### config.mk
export PLATFORM = ihp-sg13g2
export DESIGN_NAME = pe_inject_arbiter
export DESIGN_NICKNAME = d
export VERILOG_FILES = /design/src/rtl/pe_inject_arbiter.sv
export SDC_FILE = /design/constraint.sdc
export NUM_CORES = 1
export LEC_CHECK = 0
export ABC_AREA = 1
export ABC_CLOCK_PERIOD_IN_PS = 2780
export BUFFER_PORTS_ARGS = -buffer_cell sg13g2_buf_1
export CORE_MARGIN = 18
export CORE_UTILIZATION = 44
export DETAILED_ROUTE_END_ITERATION = 10
export PLACE_DENSITY = 0.83
export SYNTH_ARGS = -nofsm -noshare
export SYNTH_HDL_FRONTEND = slang
export SYNTH_SLANG_ARGS = --single-unit
### constraint.sdc
create_clock -name clk -period 2.78 [get_ports clk]
set_input_delay 0.695 -clock clk [delete_from_list [all_inputs] [get_ports clk]]
set_output_delay 0.695 -clock clk [all_outputs]
set_load 0.02 [all_outputs]
### src/rtl/pe_inject_arbiter.sv
// pe_inject_arbiter: shares one PE flit injection port among NUM_REQ sources.
// A round-robin grant is issued only when the target VC has a downstream credit.
// A head flit without tail locks the port to its requester until the tail (wormhole).
// The block also keeps the per-VC credit counters fed by credit_in.
module pe_inject_arbiter #(
    parameter int unsigned NUM_REQ         = 4,
    parameter int unsigned NUM_VCS         = 2,
    parameter int unsigned DEST_BITS       = 4,
    parameter int unsigned FLIT_DATA_WIDTH = 64,
    parameter int unsigned BUF_DEPTH       = 4,
    localparam int unsigned VC_BITS = (NUM_VCS > 1) ? $clog2(NUM_VCS) : 1,
    localparam int unsigned FLIT_W  = 2 + DEST_BITS + VC_BITS + FLIT_DATA_WIDTH
) (
    input  logic                                 clk,
    input  logic                                 rst,
    input  logic                                 en,
    input  logic [NUM_REQ-1:0]                   req_valid,
    input  logic [NUM_REQ-1:0]                   req_tail,
    input  logic [NUM_REQ*DEST_BITS-1:0]         req_dest,
    input  logic [NUM_REQ*VC_BITS-1:0]           req_vc,
    input  logic [NUM_REQ*FLIT_DATA_WIDTH-1:0]   req_data,
    output logic [NUM_REQ-1:0]                   req_ready,
    output logic [FLIT_W-1:0]                    flit_out,
    output logic                                 sendFlit,
    input  logic [VC_BITS:0]                     credit_in,
    output logic                                 locked,
    output logic                                 credit_err
);

    localparam int unsigned CNT_W = $clog2(BUF_DEPTH + 1);
    localparam int unsigned ID_W  = (NUM_REQ > 1) ? $clog2(NUM_REQ) : 1;

    typedef enum logic {StIdle, StLocked} state_e;

    state_e                 state_q;
    logic [ID_W-1:0]        ptr_q;
    logic [ID_W-1:0]        lock_id_q;
    logic [VC_BITS-1:0]     lock_vc_q;
    logic [CNT_W-1:0]       cnt_q [NUM_VCS];

    logic                       accept;
    logic [ID_W-1:0]            grant_id;
    logic [ID_W:0]              sum;
    logic [ID_W-1:0]            idx;
    logic [VC_BITS-1:0]         cand_vc;
    logic                       acc_tail;
    logic [DEST_BITS-1:0]       acc_dest;
    logic [VC_BITS-1:0]         acc_vc;
    logic [FLIT_DATA_WIDTH-1:0] acc_data;
    logic [ID_W-1:0]            next_ptr;
    logic [NUM_VCS-1:0]         inc_vec;
    logic [NUM_VCS-1:0]         dec_vec;

    assign locked = (state_q == StLocked);

    // Grant selection: lock holder only when locked, else round-robin from ptr_q.
    always_comb begin
        req_ready = '0;
        accept    = 1'b0;
        grant_id  = '0;
        sum       = '0;
        idx       = '0;
        cand_vc   = '0;
        if (!rst && en) begin
            if (state_q == StLocked) begin
                if (req_valid[lock_id_q] && (cnt_q[lock_vc_q] != '0)) begin
                    accept   = 1'b1;
                    grant_id = lock_id_q;
                end
            end else begin
                for (int unsigned off = 0; off < NUM_REQ; off++) begin
                    sum = {1'b0, ptr_q} + (ID_W+1)'(off);
                    if (sum >= (ID_W+1)'(NUM_REQ)) begin
                        sum = sum - (ID_W+1)'(NUM_REQ);
                    end
                    idx     = sum[ID_W-1:0];
                    cand_vc = req_vc[idx*VC_BITS +: VC_BITS];
                    if (!accept && req_valid[idx] && (cnt_q[cand_vc] != '0)) begin
                        accept   = 1'b1;
                        grant_id = idx;
                    end
                end
            end
        end
        if (accept) begin
            req_ready[grant_id] = 1'b1;
        end
    end

    // Fields of the accepted flit; body flits reuse the VC captured at the head.
    assign acc_tail = req_tail[grant_id];
    assign acc_dest = req_dest[grant_id*DEST_BITS +: DEST_BITS];
    assign acc_data = req_data[grant_id*FLIT_DATA_WIDTH +: FLIT_DATA_WIDTH];
    assign acc_vc   = (state_q == StLocked) ? lock_vc_q : req_vc[grant_id*VC_BITS +: VC_BITS];
    assign next_ptr = (grant_id == ID_W'(NUM_REQ - 1)) ? '0 : grant_id + 1'b1;

    // Per-VC consume/return strobes for the counter update.
    always_comb begin
        inc_vec = '0;
        dec_vec = '0;
        for (int unsigned v = 0; v < NUM_VCS; v++) begin
            inc_vec[v] = credit_in[VC_BITS] && (credit_in[VC_BITS-1:0] == VC_BITS'(v));
            dec_vec[v] = accept && (acc_vc == VC_BITS'(v));
        end
    end

    // Wormhole FSM plus registered flit output stage.
    always_ff @(posedge clk) begin
        if (rst) begin
            state_q   <= StIdle;
            ptr_q     <= '0;
            lock_id_q <= '0;
            lock_vc_q <= '0;
            flit_out  <= '0;
            sendFlit  <= 1'b0;
        end else begin
            sendFlit <= accept;
            flit_out <= accept ? {1'b1, acc_tail, acc_dest, acc_vc, acc_data} : '0;
            unique case (state_q)
                StIdle: begin
                    if (accept) begin
                        ptr_q <= next_ptr;
                        if (!acc_tail) begin
                            state_q   <= StLocked;
                            lock_id_q <= grant_id;
                            lock_vc_q <= acc_vc;
                        end
                    end
                end
                StLocked: begin
                    // ptr_q already points past the lock holder from the head grant.
                    if (accept && acc_tail) begin
                        state_q <= StIdle;
                    end
                end
                default: state_q <= StIdle;
            endcase
        end
    end

    // Credit counters; a return into a full counter is dropped and flagged sticky.
    always_ff @(posedge clk) begin
        if (rst) begin
            for (int unsigned v = 0; v < NUM_VCS; v++) begin
                cnt_q[v] <= CNT_W'(BUF_DEPTH);
            end
            credit_err <= 1'b0;
        end else begin
            for (int unsigned v = 0; v < NUM_VCS; v++) begin
                if (inc_vec[v] && !dec_vec[v]) begin
                    if (cnt_q[v] == CNT_W'(BUF_DEPTH)) begin
                        credit_err <= 1'b1;
                    end else begin
                        cnt_q[v] <= cnt_q[v] + 1'b1;
                    end
                end else if (dec_vec[v] && !inc_vec[v]) begin
                    cnt_q[v] <= cnt_q[v] - 1'b1;
                end
            end
        end
    end

endmodule
### ihp-sg13g2_excerpts/config.mk
# From ihp-sg13g2/config.mk (excerpt)
# The design's config.mk overrides what is set with ?=.
export DONT_USE_CELLS += \
sg13g2_lgcp_1 \
sg13g2_sighold \
sg13g2_slgcp_1 \
sg13g2_dfrbp_2
export IO_PLACER_V ?= Metal2
export IO_PLACER_H ?= Metal3
export CORE_MARGIN ?= 17.5
export PLACE_DENSITY ?= 0.65
export MIN_ROUTING_LAYER    ?= Metal2
export MAX_ROUTING_LAYER    ?= Metal5
### ihp-sg13g2_excerpts/tech.lef
# From ihp-sg13g2/lef/sg13g2_tech.lef (excerpt)
LAYER Metal2
  TYPE ROUTING ;
  DIRECTION VERTICAL ;
  PITCH 0.48 ;
  WIDTH 0.20 ;
END Metal2
LAYER Metal3
  TYPE ROUTING ;
  DIRECTION HORIZONTAL ;
  PITCH 0.42 ;
  WIDTH 0.20 ;
END Metal3
LAYER Metal4
  TYPE ROUTING ;
  DIRECTION VERTICAL ;
  PITCH 0.48 ;
  WIDTH 0.20 ;
END Metal4
LAYER Metal5
  TYPE ROUTING ;
  DIRECTION HORIZONTAL ;
  PITCH 0.42 ;
  WIDTH 0.20 ;
END Metal5
# From ihp-sg13g2/lef/sg13g2_stdcell.lef (excerpt)
SITE CoreSite
  CLASS CORE ;
  SIZE 0.48 BY 3.78 ;
END CoreSite
### ihp-sg13g2_excerpts/setRC.tcl
# From ihp-sg13g2/setRC.tcl (excerpt)
# Resistance in kohm and capacitance in pF, per um of wire. Final timing uses extracted values instead.
set_layer_rc -layer Metal2 -resistance 2.53519E-03 -capacitance 1.69121E-04
set_layer_rc -layer Metal3 -resistance 1.54329E-03 -capacitance 1.82832E-04
set_layer_rc -layer Metal4 -resistance 6.31424E-04 -capacitance 1.66454E-04
set_layer_rc -layer Metal5 -resistance 6.84051E-04 -capacitance 8.57431E-05
set_wire_rc -signal -resistance 2.07259E-03 -capacitance 1.73072E-04
set_wire_rc -clock -resistance 2.48603E-03 -capacitance 1.44812E-04
### ihp-sg13g2_excerpts/cells.lib
/* An excerpt, not the whole library; the values are those that the flow read. It holds, for a
   selection of cell families, the type with the most total area after synthesis (run 1). It also
   covers part of the worst setup path after synthesis (run 1). Some of that path's arcs have their
   delay table, with only the index points near the path's slews and loads. The other tables are
   samples, cut to their first index points. Everything else is left out. */
/* ihp-sg13g2/lib/sg13g2_stdcell_typ_1p20V_25C.lib */
library (sg13g2_stdcell_typ_1p20V_25C) {
  delay_model : table_lookup;
  capacitive_load_unit (1,pf);
  leakage_power_unit : "1pW";
  time_unit : "1ns";
  voltage_unit : "1V";
  input_threshold_pct_fall : 50;
  input_threshold_pct_rise : 50;
  nom_temperature : 25;
  nom_voltage : 1.2;
  output_threshold_pct_fall : 50;
  output_threshold_pct_rise : 50;
  slew_lower_threshold_pct_fall : 20;
  slew_lower_threshold_pct_rise : 20;
  slew_upper_threshold_pct_fall : 80;
  slew_upper_threshold_pct_rise : 80;
  operating_conditions (sg13g2_stdcell_typ_1p20V_25C) {
    process : 1;
    temperature : 25;
    voltage : 1.2;
  }
  power_lut_template (POWER_7x7ds1) {
    variable_1 : input_transition_time;
    variable_2 : total_output_net_capacitance;
  }
  lu_table_template (TIMING_DELAY_7x7ds1) {
    variable_1 : input_net_transition;
    variable_2 : total_output_net_capacitance;
  }
  power_lut_template (passive_POWER_7x1ds1) {
    variable_1 : input_transition_time;
  }
  cell (sg13g2_a22oi_1) {
    area : 10.8486;
    cell_leakage_power : 138.865;
    pin (Y) {
      direction : "output";
      function : "!((A1*A2)+(B1*B2))";
      internal_power () {
        related_pin : "B2";
        rise_power (POWER_7x7ds1) {
          index_1 ("0.0186, 0.0966, 0.174");
          index_2 ("0.001, 0.0234");
          values ( \
            "0.00281697, 0.00308297", \
            "0.0025287, 0.00283682", \
            "0.00258575, 0.00281569" \
          );
        }
      }
    }
    pin (A1) {
      direction : "input";
      capacitance : 0.00310361;
      rise_capacitance : 0.00308057;
      fall_capacitance : 0.00312665;
    }
    pin (A2) {
      direction : "input";
      capacitance : 0.00309569;
      rise_capacitance : 0.00314706;
      fall_capacitance : 0.00304433;
    }
    pin (B1) {
      direction : "input";
      capacitance : 0.00303787;
      rise_capacitance : 0.00317505;
      fall_capacitance : 0.0029007;
    }
    pin (B2) {
      direction : "input";
      capacitance : 0.00301539;
      rise_capacitance : 0.00307879;
      fall_capacitance : 0.002952;
    }
  }
  cell (sg13g2_buf_1) {
    area : 7.2576;
    cell_leakage_power : 110.317;
    pin (X) {
      direction : "output";
      function : "A";
      timing () {
        related_pin : "A";
        timing_sense : positive_unate;
        timing_type : combinational;
        cell_rise (TIMING_DELAY_7x7ds1) {
          index_1 ("0.0186, 0.0966, 0.174, 0.3294");
          index_2 ("0.0234, 0.039, 0.0648");
          values ( \
            "0.115315, 0.158891, 0.230819", \
            "0.149228, 0.192875, 0.26469", \
            "0.170779, 0.214343, 0.286279", \
            "0.202704, 0.246186, 0.317797" \
          );
        }
      }
    }
    pin (A) {
      direction : "input";
      capacitance : 0.00226339;
      rise_capacitance : 0.00229273;
      fall_capacitance : 0.00223405;
    }
  }
  cell (sg13g2_dfrbpq_1) {
    area : 48.9888;
    cell_leakage_power : 510.516;
    pin (Q) {
      direction : "output";
      function : "IQ";
    }
    pin (CLK) {
      direction : "input";
      capacitance : 0.00276968;
      rise_capacitance : 0.00296935;
      fall_capacitance : 0.00253673;
      internal_power () {
        rise_power (passive_POWER_7x1ds1) {
          index_1 ("0.0186, 0.0966");
          values ( \
            "0.0110468, 0.0106605" \
          );
        }
      }
    }
    pin (D) {
      direction : "input";
      capacitance : 0.00141962;
      rise_capacitance : 0.00140953;
      fall_capacitance : 0.00142972;
    }
    pin (RESET_B) {
      direction : "input";
      capacitance : 0.00508666;
      rise_capacitance : 0.00509659;
      fall_capacitance : 0.00507838;
    }
    ff (IQ,IQN) {
      clear : "RESET_B'";
      clocked_on : "CLK";
      next_state : "D";
    }
  }
  cell (sg13g2_inv_1) {
    area : 5.4432;
    pin (Y) {
      direction : "output";
      function : "!(A)";
      timing () {
        related_pin : "A";
        timing_sense : negative_unate;
        timing_type : combinational;
        cell_fall (TIMING_DELAY_7x7ds1) {
          index_1 ("0.0186, 0.0966, 0.174");
          index_2 ("0.001, 0.0234");
          values ( \
            "0.0198838, 0.0721482", \
            "0.0396842, 0.11785", \
            "0.0504068, 0.151895" \
          );
        }
      }
    }
    pin (A) {
      direction : "input";
      capacitance : 0.00286745;
      rise_capacitance : 0.0029192;
      fall_capacitance : 0.00281571;
    }
  }
  cell (sg13g2_nand2_1) {
    area : 7.2576;
    cell_leakage_power : 81.2456;
    pin (Y) {
      direction : "output";
      function : "!(A*B)";
      timing () {
        related_pin : "A";
        timing_sense : negative_unate;
        timing_type : combinational;
        cell_fall (TIMING_DELAY_7x7ds1) {
          index_1 ("0.0186, 0.0966, 0.174");
          index_2 ("0.001, 0.0234");
          values ( \
            "0.0301493, 0.124142", \
            "0.0529312, 0.165599", \
            "0.0657727, 0.201198" \
          );
        }
      }
    }
    pin (A) {
      direction : "input";
      capacitance : 0.00288593;
      rise_capacitance : 0.00292764;
      fall_capacitance : 0.00284422;
    }
    pin (B) {
      direction : "input";
      capacitance : 0.00297812;
      rise_capacitance : 0.00309603;
      fall_capacitance : 0.0028602;
    }
  }
  cell (sg13g2_nor2_2) {
    area : 10.8864;
    pin (Y) {
      direction : "output";
      function : "!(A+B)";
      timing () {
        related_pin : "A";
        timing_sense : negative_unate;
        timing_type : combinational;
        cell_rise (TIMING_DELAY_7x7ds1) {
          index_1 ("0.0186, 0.0966, 0.174");
          index_2 ("0.001, 0.0234");
          values ( \
            "0.0393946, 0.106203", \
            "0.0627281, 0.136898", \
            "0.0745904, 0.16073" \
          );
        }
      }
    }
    pin (A) {
      direction : "input";
      capacitance : 0.00580332;
      rise_capacitance : 0.0057576;
      fall_capacitance : 0.00584904;
    }
    pin (B) {
      direction : "input";
      capacitance : 0.00560432;
      rise_capacitance : 0.00575112;
      fall_capacitance : 0.00545751;
    }
  }
  cell (sg13g2_o21ai_1) {
    area : 9.072;
    pin (Y) {
      direction : "output";
      function : "!((A1+A2)*B1)";
      timing () {
        related_pin : "A2";
        timing_sense : negative_unate;
        timing_type : combinational;
        cell_rise (TIMING_DELAY_7x7ds1) {
          index_1 ("0.0186, 0.0966");
          index_2 ("0.001, 0.0234");
          values ( \
            "0.0584838, 0.216364", \
            "0.0878974, 0.251992" \
          );
        }
      }
    }
    pin (A1) {
      direction : "input";
      capacitance : 0.00337155;
      rise_capacitance : 0.00346418;
      fall_capacitance : 0.00327892;
    }
    pin (A2) {
      direction : "input";
      capacitance : 0.0033406;
      rise_capacitance : 0.00352754;
      fall_capacitance : 0.00315366;
    }
    pin (B1) {
      direction : "input";
      capacitance : 0.00320963;
      rise_capacitance : 0.00329962;
      fall_capacitance : 0.00311964;
    }
  }
}
* Cells and area after synthesis (run 1), for the excerpt's cell types *
instances and area
  cell type         number  area of all instances (µm²)
  dfrbpq_1          85      4164.0
  a22oi_1           118     1280.1
  nand2_1           81      587.9
  buf_1             27      196.0
  inv_1             30      163.3
  o21ai_1           11      99.8
  nor2_2            4       43.5
  other types (21)  202     1961.4
  total             558     8496.0

* Worst setup path after synthesis (run 1), arc by arc *
Ideal clock, no wire load.

start of the path
  path kind = input-to-output
  input arrival = 0.6950 ns

arc by arc
  cell type  timing arc  edge in and out  slew at the input (ns)  output load (pF)  cell delay (ns)  output arrival (ns)
  inv_1      A -> Y      rise -> fall     0.0000                  0.0062            0.0258           0.7208
  o21ai_1    A2 -> Y     fall -> rise     0.0218                  0.0059            0.0940           0.8147
  nand2_1    A -> Y      rise -> fall     0.0945                  0.0059            0.0770           0.8917
  nand2_1    B -> Y      fall -> rise     0.0586                  0.0058            0.0554           0.9471
  nor2b_2    B_N -> Y    rise -> rise     0.0445                  0.0147            0.1318           1.0789
  nor2_1     B -> Y      rise -> fall     0.0844                  0.0028            0.0459           1.1248
  nor2_1     B -> Y      fall -> rise     0.0294                  0.0031            0.0512           1.1760
  nand3_1    C -> Y      rise -> fall     0.0464                  0.0028            0.0776           1.2536
  nand2_1    A -> Y      fall -> rise     0.0519                  0.0057            0.0470           1.3006
  nand2_2    A -> Y      rise -> fall     0.0452                  0.0228            0.0861           1.3866
  nor2_2     A -> Y      fall -> rise     0.0814                  0.0084            0.0821           1.4688
  buf_1      A -> X      rise -> rise     0.0578                  0.0258            0.1390           1.6078
  buf_1      A -> X      rise -> rise     0.1134                  0.0481            0.2229           1.8307

at the end point
  arrival time = 1.8307 ns
  required time = 2.0850 ns
  path slack = 0.2543 ns

==> reports/metrics.csv, run 1 <==
stage,metric,value,unit
power_and_ir_drop,Peak VDD IR,4.755,mV
floorplan,Taps Inserted,0,
drt,DR vias/cell,5.683,
floorplan,chip width,175.0,um
floorplan,Die Y,175.0,um
run_status,status,"finished, violations left",
run_status,violated checks,max-fanout violations,
cts,CTS H-Tree Depth,4,
logic_synthesis,Area contributors post-synth,"dfrbpq_1, a22oi_1, a21oi_1, nand2_1, nand3_1",
sta,setup violators final,0,
final_layout,share of layout cells above drive strength 1,5.239,%
power_and_ir_drop,Pwr per Cell Area,303.1,nW/um2
logic_synthesis,"Avg Cell Area, Syn",15.23,um2
cts,clk root buf,buf_8,
grt,vias in the first global route,5865,
floorplan,# rows,36,
sta,Final Hold Vio Count,0,
worst_setup_path,CP Class,input pin to primary output,
drt,post-DR wirelength/cell,28.22,um
hold_path,Hold/Removal Path Class,register to register,
final_layout,number of fillers in the final layout,995,
floorplan,die area,30620,um2
logic_synthesis,yosys warns,1,
cts,CTS max path bufs,2,
worst_setup_path,max incr delay on CP,0.11,ns
sta,Slew Limit Fails,0,
logic_synthesis,Post-synth top flop,dfrbpq_1,
worst_setup_path,Critical Path Fanout Max,5,
floorplan,Core ar.,18880,um2
logic_synthesis,"FF+latch count, synth",85,
worst_setup_path,arrival time worst endpoint,1.92,ns
grt,initial antenna violation count,0,
grt,total congestion overflow,0,
final_layout,nets,1349,
cts,cts hold-fix bufs,0,
drt,Detail Route Antenna Nets,0,
drt,DR iter-0 viols,387,
sta,Setup Skew,0.009158,ns
worst_setup_path,Worst EP required,2.09,ns
drt,final WL,30.16,mm
drt,vias post-DR,6075,
floorplan,Starting Density,45.03,%
worst_setup_path,CP Capture Type,primary output,
power_and_ir_drop,Lkg Pwr,441.5,nW
worst_setup_path,crit-path most repeated cell,nand2_1,
sta,worst-margin pin slew,0.2375,ns
worst_setup_path,"Max stage delay cell, worst path",nor2b_2,
sta,minimum clock period,2.618,ns
run,max_cap viols,0,
cts,CTS sink count,85,
drt,drt pass-1 iters,4,
drt,# DRC,0,
grt,Global Route Usage Sum,12.76,%
placement,DP Wirelength,25.56,mm
sta,Slew headroom,90.53,%
worst_setup_path,Critical Path Start Type,input pin,
logic_synthesis,post-synthesis sequential area ratio,49.01,%
grt,first-pass GRT wire length,43.38,mm
logic_synthesis,synth cell count leaders,"a22oi_1, dfrbpq_1, a21oi_1",
sta,period utilization,94.18,%
sta,maximum clock frequency,0.3819,GHz
power_and_ir_drop,Pwr Total,0.003887,W
logic_synthesis,share of the synthesized area in the top cell type,49.01,%
grt,largest net degree at the start of global routing,17,
final_layout,n_diodes,0,
cts,CTS tree,done,
logic_synthesis,Mapped Cells,558,
placement,GP Congestion,0.6164,
sta,max-fanout violation count,1,
final_layout,synthesis-to-layout area growth,50.86,%
logic_synthesis,dominant cell type by area after synthesis,dfrbpq_1,
cts,Skew-Pair Late Insertion Delay,0.30,ns
sta,Setup TNS Final,0,ns
floorplan,boundary pin count,367,
cts,"Reg clk slew, reported paths",0.03,ns
final_layout,"Core Util, Final",67.94,%
logic_synthesis,post-synth cell types,28,
placement,Port-buffer cells,366,
logic_synthesis,most common cell in the netlist,a22oi_1,
logic_synthesis,area of the mapped netlist,8500,um2
worst_setup_path,critical path cell sequence,"buf_1, nand2_1, nand3_1, nand2_1, nand2_1, nand2_1, nor2b_2, nor2_2, nand3_1, nand3_1, nand2_1, nand2_2, nand2_2, nand2_1, nor2_1, buf_2",
cts,total CTS buffers,17,
stage by stage:
stage                     worst slack [ns]  area [um2]  cells  hold slack, ns
after floorplan                     0.2543        9110    642          0.2874
after global placement             0.09041       11940   1035          0.3054
after detailed placement           0.03326       11940   1035          0.3144
after CTS                          0.06226       12740   1063          0.3293
after global routing              -0.01737       12820   1069          0.3529
final                               0.1617       12820   1069          0.3247
cell type report:
cell class / instances / area, um2 / area share (%)
sequential: 85 / 4164 / 32.47
multi-input combinational: 397 / 3803 / 29.65
timing repair buffer: 440 / 3233 / 25.21
clock buffer: 17 / 749.3 / 5.843
tie: 85 / 616.9 / 4.810
inverter: 34 / 197.8 / 1.542
clock inverter: 11 / 59.88 / 0.4669
layout by cell type (no fill, tap or decap):
| cell type | instances |
|---|---|
| nand2b_1 | 2 |
| and2_1 | 1 |
| buf_4 | 1 |
| buf_1 | 429 |
| nand2_1 | 78 |
| xnor2_1 | 1 |
| xor2_1 | 2 |
| nor2b_2 | 5 |
| nand2_2 | 10 |
| nor2b_1 | 11 |
| a21oi_2 | 2 |
| tiehi | 85 |
| inv_4 | 1 |
| dfrbpq_1 | 85 |
| a221oi_1 | 12 |
| nor2_1 | 20 |
| o21ai_1 | 11 |
| buf_2 | 9 |
| a22oi_1 | 118 |
| a21oi_1 | 82 |
| nor2_2 | 4 |
| buf_8 | 2 |
| nand3_1 | 27 |
| nand4_1 | 5 |
| inv_2 | 4 |
| nor3_1 | 2 |
| nor4_1 | 1 |
| inv_1 | 40 |
| nor3_2 | 2 |
| buf_16 | 16 |
| a21o_1 | 1 |
cells by family (layout without fill, tap and decap cells):
group	Yosys count	after routing	synth area share (%)
other cells	1	85	0.08542
compound gates	226	226	27.41
simple gates	168	168	16.53
xor+xnor	3	3	0.5125
flops	85	85	49.01
buf+inv	75	502	6.449
worst paths after layout:
kind / start / to / slack, ns / cells past startpoint
hold / removal: cnt_q[0][1] / cnt_q[0][1] / 0.32 / 2
hold reg to reg: cnt_q[0][1] / cnt_q[0][1] / 0.32 / 2
setup / recovery: req_vc[1] / req_ready[0] / 0.16 / 16
setup reg to reg: ptr_q[0] / flit_out[25] / 0.32 / 21
registers in the layout, indices dropped and copies added, names as in the netlist, named ones only:
name and flops:
locked 1, flit_out 71, cnt_q 6, lock_id_q 2
credit_err 1, lock_vc_q 1, ptr_q 2
report_power, final:
| part | internal (W) | switching (W) |
|---|---|---|
| sequential | 0.00182 | 0.0000372 |
| clock | 0.000872 | 0.000392 |
| combinational | 0.000274 | 0.000489 |
worst max-delay path: cells and delay by family:
family | cells | cell delay, ns
simple gates | 14 | 1.01
buf+inv | 2 | 0.21
layer usage:
layer	wire length, um	global-route usage, %
Metal5	45	0
Metal4	1509	0.6357
Metal3	14180	20.81
Metal2	14430	30.78
timing repair:
action / 4_1_cts / 5_1_grt
setup buffers: 0 / 6
endpoints found under the setup margin: 0 / 4
gates resized for setup: 0 / 11
(Power assumes the default switching activity.)
==> run 2, diff against run 1 <==
--- a/config.mk
+++ b/config.mk
@@ -6,12 +6,12 @@
 export NUM_CORES = 1
 export LEC_CHECK = 0
 export ABC_AREA = 1
-export ABC_CLOCK_PERIOD_IN_PS = 2780
+export ABC_CLOCK_PERIOD_IN_PS = 2260
 export BUFFER_PORTS_ARGS = -buffer_cell sg13g2_buf_1
 export CORE_MARGIN = 18
-export CORE_UTILIZATION = 44
+export CORE_UTILIZATION = 40
 export DETAILED_ROUTE_END_ITERATION = 10
-export PLACE_DENSITY = 0.83
+export PLACE_DENSITY = 0.79
 export SYNTH_ARGS = -nofsm -noshare
 export SYNTH_HDL_FRONTEND = slang
 export SYNTH_SLANG_ARGS = --single-unit
==> constraint.sdc (replaced) <==
create_clock -name clk -period 2.26 [get_ports clk]
set_input_delay 0.565 -clock clk [delete_from_list [all_inputs] [get_ports clk]]
set_output_delay 0.565 -clock clk [all_outputs]
set_load 0.02 [all_outputs]
==> reports/metrics.csv, run 2 (synthesis gave the netlist of run 1 again) <==
stage,metric,value,unit
run_status,violated checks,"max-fanout violations, negative setup slack",
final_layout,Largest regs,"flit_out (71), cnt_q (6)",
cts,total CTS buffers,17,
sta,Hold WS,0.3214,ns
drt,WL Metal4,2.289,mm
power_and_ir_drop,Pwr per Cell Area,360.3,nW/um2
sta,Final Hold Vio Count,0,
sta,Setup TNS Final,-1.046,ns
sta,Slew headroom,91.36,%
sta,final worst slack,-0.1837,ns
hold_path,Hold Startpoint,cnt_q[0][1],
cts,Skew-Pair Late Insertion Delay,0.30,ns
grt,vias in the first global route,6023,
grt,largest net degree at the start of global routing,17,
placement,DP Wirelength,26.53,mm
sta,maximum clock frequency,0.4092,GHz
cts,CTS tree,done,
worst_setup_path,Critical Path Start Type,register,
sta,period utilization,108.1,%
final_layout,share of layout cells above drive strength 1,13.35,%
drt,vias post-DR,6471,
sta,setup violators final,10,
floorplan,die area,33040,um2
worst_setup_path,critical path cell sequence,"buf_8, o21ai_1, nand2_1, nand2_2, nand2_2, nor2b_2, buf_2, inv_2, nand3_1, nand2_2, nand2_2, nand2_2, buf_1, inv_2, nand3_1, inv_2, buf_8",
drt,Detail Route Antenna Nets,0,
worst_setup_path,arrival time worst endpoint,1.88,ns
final_layout,Top reg by flops,flit_out,
final_layout,most frequent cells in the layout,"buf_1, a22oi_1, tiehi, dfrbpq_1, a21oi_1",
drt,final WL,32.43,mm
final_layout,n_diodes,0,
cts,clk root buf,buf_8,
placement,"worst slack, placed",-0.1699,ns
worst_setup_path,r2r setup slk,-0.10,ns
drt,# DRC,0,
floorplan,Core ar.,20890,um2
final_layout,number of flip-flops in the largest register,71,
final_layout,nets,1419,
cts,CTS sink count,85,
drt,Metal2 wire length,15.57,mm
floorplan,boundary pin count,367,
worst_setup_path,Worst R2R End,cnt_q[1][0],
hold_path,Hold/Removal Path Class,register to register,
worst_setup_path,Critical Path Fanout Max,8,
hold_path,hold path depth,2,
worst_setup_path,Worst EP required,1.69,ns
power_and_ir_drop,Peak VDD IR,8.019,mV
placement,GP Congestion,0.6517,
placement,Port-buffer cells,366,
power_and_ir_drop,Lkg Pwr,530.0,nW
final_layout,"commonest non-fill, non-tap cell in the layout",buf_1,
grt,initial antenna violation count,0,
drt,drt pass-1 iters,5,
drt,DR vias/cell,5.681,
floorplan,Starting Density,40.69,%
worst_setup_path,"Max stage delay cell, worst path",dfrbpq_2,
sta,Setup Skew,0.005228,ns
final_layout,synthesis-to-layout area growth,63.84,%
drt,post-DR wirelength/cell,28.47,um
sta,Slew Limit Fails,0,
sta,worst-margin pin slew,0.2165,ns
drt,DR WL Metal3,14.58,mm
floorplan,Taps Inserted,0,
worst_setup_path,CP Class,register to primary output,
sta,minimum clock period,2.444,ns
sta,max-fanout violation count,1,
worst_setup_path,crit-path most repeated cell,nand2_2,
final_layout,number of fillers in the final layout,1061,
hold_path,WHS Endpoint,cnt_q[0][1],
worst_setup_path,reg2reg start,ptr_q[0],
grt,Global Route Usage Sum,12.50,%
drt,DR iter-0 viols,506,
floorplan,chip width,181.8,um
floorplan,Die Y,181.8,um
floorplan,# rows,38,
run_status,status,"finished, violations left",
sta,RSZ-0062 raised after global routing,true,
worst_setup_path,cells on worst reg2reg path,23,
grt,total congestion overflow,0,
cts,CTS H-Tree Depth,4,
run,max_cap viols,0,
worst_setup_path,max incr delay on CP,0.24,ns
cts,"Reg clk slew, reported paths",0.03,ns
worst_setup_path,CP Capture Type,primary output,
grt,first-pass GRT wire length,45.27,mm
cts,CTS max path bufs,2,
==> run 2: changes by cell type in the layout (fill, tap and decap cells not counted), sizes merged <==
cell,delta
buf,+70
==> run 2: stage by stage <==
step | cell area [um2] | total power [W] | utilization, % | std cells
2_1_floorplan | 9117 | 0.002839 | - | 642
3_3_place_gp | 12450 | 0.003273 | 59.58 | 1076
3_5_place_dp | 12450 | 0.003287 | 59.58 | 1076
4_1_cts | 13590 | 0.004926 | 65.05 | 1125
5_1_grt | 13930 | 0.005214 | 66.67 | 1139
6_report | 13930 | 0.005019 | 66.67 | 1139
==> run 2: critical path: cells and delay by family (launching register included) <==
family / cells / cell delay (ns)
buf+inv: 7 / 0.53
simple gates: 9 / 0.67
flops: 1 / 0.24
compound gates: 1 / 0.13
==> run 2: power by group <==
group	switching (W)	internal (W)
logic	0.000688	0.000482
clock network	0.000489	0.00107
registers	0.0000445	0.00224
total	0.00122	0.00380
==> run 2: layout make-up <==
cell class	instances	area [um2]	area share (%)
clock buffers	17	749.3	5.380
multi-input cells	397	3955	28.40
flip-flops and latches	85	4168	29.92
repair buffers	510	4162	29.89
clock inverters	11	59.88	0.4299
tie cells	85	616.9	4.429
inverters	34	215.9	1.550
==> run 2: per-layer routing <==
layer	up-vias	track usage, %	part of all wire [%]
Metal1	3180	-	-
Metal2	2921	30.78	48
Metal3	370	19.88	45
Metal4	0	0.6812	7.1
Metal5	-	0	0
==> run 2: what timing repair did <==
item / 4_1_cts / 5_1_grt
hold buffers: 0 / 0
pin swaps: 25 / 27
gates resized for setup: 38 / 55
setup buffers: 21 / 18
setup endpoints to repair: 5 / 74
cloned: 0 / 0
==> run 2: worst max-delay path by stage <==
stage,start,end,slack (ns),depth (start not counted)
detailed placement,req_vc[2],cnt_q[1][2],-0.17,23
global route,ptr_q[0],req_ready[2],-0.30,17
global placement,req_vc[2],cnt_q[1][1],-0.15,22
finish,ptr_q[0],req_ready[2],-0.18,17
CTS,ptr_q[0],req_ready[1],-0.01,13
floorplan,req_valid[2],req_ready[3],0.007,14
==> run 3, diff against run 2 <==
==> constraint.sdc (replaced) <==
create_clock -name clk -period 2.26 [get_ports clk]
set_input_delay 0.339 -clock clk [delete_from_list [all_inputs] [get_ports clk]]
set_output_delay 0.339 -clock clk [all_outputs]
set_load 0.02 [all_outputs]
==> reports/metrics.csv, run 3 (synthesis gave the netlist of run 1 again) <==
stage,metric,value,unit
run_status,status,"finished, violations left",
run_status,violated checks,max-fanout violations,
cts,CTS H-Tree Depth,4,
placement,GP Congestion,0.6497,
grt,total congestion overflow,0,
drt,vias post-DR,6018,
power_and_ir_drop,Pwr per Cell Area,370.6,nW/um2
floorplan,Die Y,181.8,um
final_layout,"commonest non-fill, non-tap cell in the layout",buf_1,
final_layout,"Core Util, Final",62.52,%
final_layout,nets,1361,
floorplan,# rows,38,
worst_setup_path,Critical Path Start Type,register,
sta,Setup Skew,0.006913,ns
worst_setup_path,Buf/Inv on CP,1,
cts,total CTS buffers,17,
sta,setup violators final,0,
power_and_ir_drop,Pwr Total,0.004840,W
floorplan,die area,33040,um2
worst_setup_path,arrival time worst endpoint,2.32,ns
sta,period utilization,95.53,%
placement,"worst slack, placed",0.03152,ns
sta,minimum clock period,2.159,ns
sta,Slew Limit Fails,0,
placement,DP Wirelength,26.87,mm
worst_setup_path,Worst EP required,2.42,ns
cts,cts hold-fix bufs,0,
sta,worst-margin pin slew,0.2095,ns
hold_path,Hold/Removal Path Class,input pin to register,
grt,initial antenna violation count,0,
cts,CTS tree,done,
cts,Skew-Pair Late Insertion Delay,0.30,ns
worst_setup_path,crit-path most repeated cell,nand2_1,
worst_setup_path,critical path cell sequence,"nor3_2, nand2_1, nand3_1, nand2_2, nor2_2, nand3_1, nand3_1, nand2_1, nand2_2, nand2_1, nand3_1, nand2_1, nor2_2, nor2b_2, inv_1, nand2_1, nand3_1, nand2_1, nor2_1, nand2_1, o21ai_1",
placement,DP Area,12060,um2
grt,largest net degree at the start of global routing,17,
final_layout,share of layout cells above drive strength 1,7.401,%
drt,DR vias/cell,5.567,
cts,CTS sink count,85,
sta,Slew headroom,91.65,%
floorplan,Core ar.,20890,um2
placement,Cells after DPL,1041,
drt,final WL,31.29,mm
cts,clk root buf,buf_8,
placement,Port-buffer cells,366,
floorplan,Taps Inserted,0,
final_layout,Top reg by flops,flit_out,
final_layout,most frequent cells in the layout,"buf_1, a22oi_1, tiehi, dfrbpq_1, a21oi_1",
worst_setup_path,Top delay family on crit path,simple AND/OR/NAND/NOR gates,
final_layout,number of flip-flops in the largest register,71,
grt,Global Route Usage Sum,12.19,%
worst_setup_path,r2r setup slk,0.10,ns
power_and_ir_drop,Peak VDD IR,6.818,mV
drt,post-DR wirelength/cell,28.94,um
drt,drt pass-1 iters,5,
sta,max-fanout violation count,1,
grt,vias in the first global route,5847,
worst_setup_path,max incr delay on CP,0.21,ns
final_layout,n_diodes,0,
sta,final worst slack,0.1010,ns
floorplan,Starting Density,40.69,%
worst_setup_path,"Max stage delay cell, worst path",dfrbpq_1,
final_layout,fin cells,1081,
sta,maximum clock frequency,0.4632,GHz
final_layout,design area,13060,um2
drt,DR iter-0 viols,374,
sta,Final Hold Vio Count,0,
drt,# DRC,0,
floorplan,chip width,181.8,um
sta,RSZ-0062 raised after global routing,true,
final_layout,synthesis-to-layout area growth,53.64,%
floorplan,boundary pin count,367,
drt,Detail Route Antenna Nets,0,
run,max_cap viols,0,
worst_setup_path,CP Capture Type,register,
power_and_ir_drop,Lkg Pwr,559.7,nW
grt,first-pass GRT wire length,44.19,mm
worst_setup_path,Critical Path Fanout Max,6,
cts,CTS max path bufs,2,
worst_setup_path,CP Class,register to register,
final_layout,Largest regs,"flit_out (71), cnt_q (6)",
cts,"Reg clk slew, reported paths",0.03,ns
run 3: changes by cell type in the layout (fill, tap and decap cells not counted), moves of 9 or more:
cell and delta:
a21oi_1 +9, buf_2 -12, buf_8 -11, nand2_2 -20, a21oi_2 -9, buf_1 -28, nand2_1 +20
run 3: layer usage:
metal	part of all wire, %	routed length (um)	GRT usage, %	vias up
Metal5	0.093	29	0	-
Metal4	3.9	1222	0.1362	5
Metal3	45	14180	19.79	241
Metal2	51	15860	30.03	2709
Metal1	-	-	-	3063
run 3: area by class of cell:
cell class,instances,area (um2)
inverters,34,201.4
fillers,1133,7831
repair buffers,452,3458
tie cells,85,616.9
clock buffers,17,749.3
flip-flops and latches,85,4166
clock inverters,11,59.88
multi-input cells,397,3808
run 3: power breakdown:
part / switching [W] / total [W] / internal [W]
logic: 0.000616 / 0.000989 / 0.000373
registers: 0.0000435 / 0.00228 / 0.00224
clock network: 0.000492 / 0.00157 / 0.00107
run 3: through the flow:
stage / setup TNS [ns] / hold slack [ns]
3_5_place_dp: 0 / 0.3169
5_1_grt: -0.2096 / 0.2123
6_report: 0 / 0.2245
3_3_place_gp: 0 / 0.3204
4_1_cts: 0 / 0.2150
2_1_floorplan: 0 / 0.2874
run 3: what timing repair did:
action | CTS | global route
gates resized for setup | 7 | 18
pin swaps | 1 | 9
setup buffers | 2 | 10
endpoints found under the setup margin | 2 | 58
run 3: worst min-delay path: stages:
cell,delay [ns]
buf_1,0.05
nand2_1,0.04
a21oi_1,0.05
run 3: path summary, 6_finish.rpt:
| kind | from | to | depth (start not counted) |
|---|---|---|---|
| setup / recovery | cnt_q[1][0] | cnt_q[0][1] | 21 |
| hold / removal | req_data[250] | flit_out[58] | 3 |
| setup reg to reg | cnt_q[1][0] | cnt_q[0][1] | 21 |
| hold reg to reg | cnt_q[0][0] | cnt_q[0][0] | 1 |
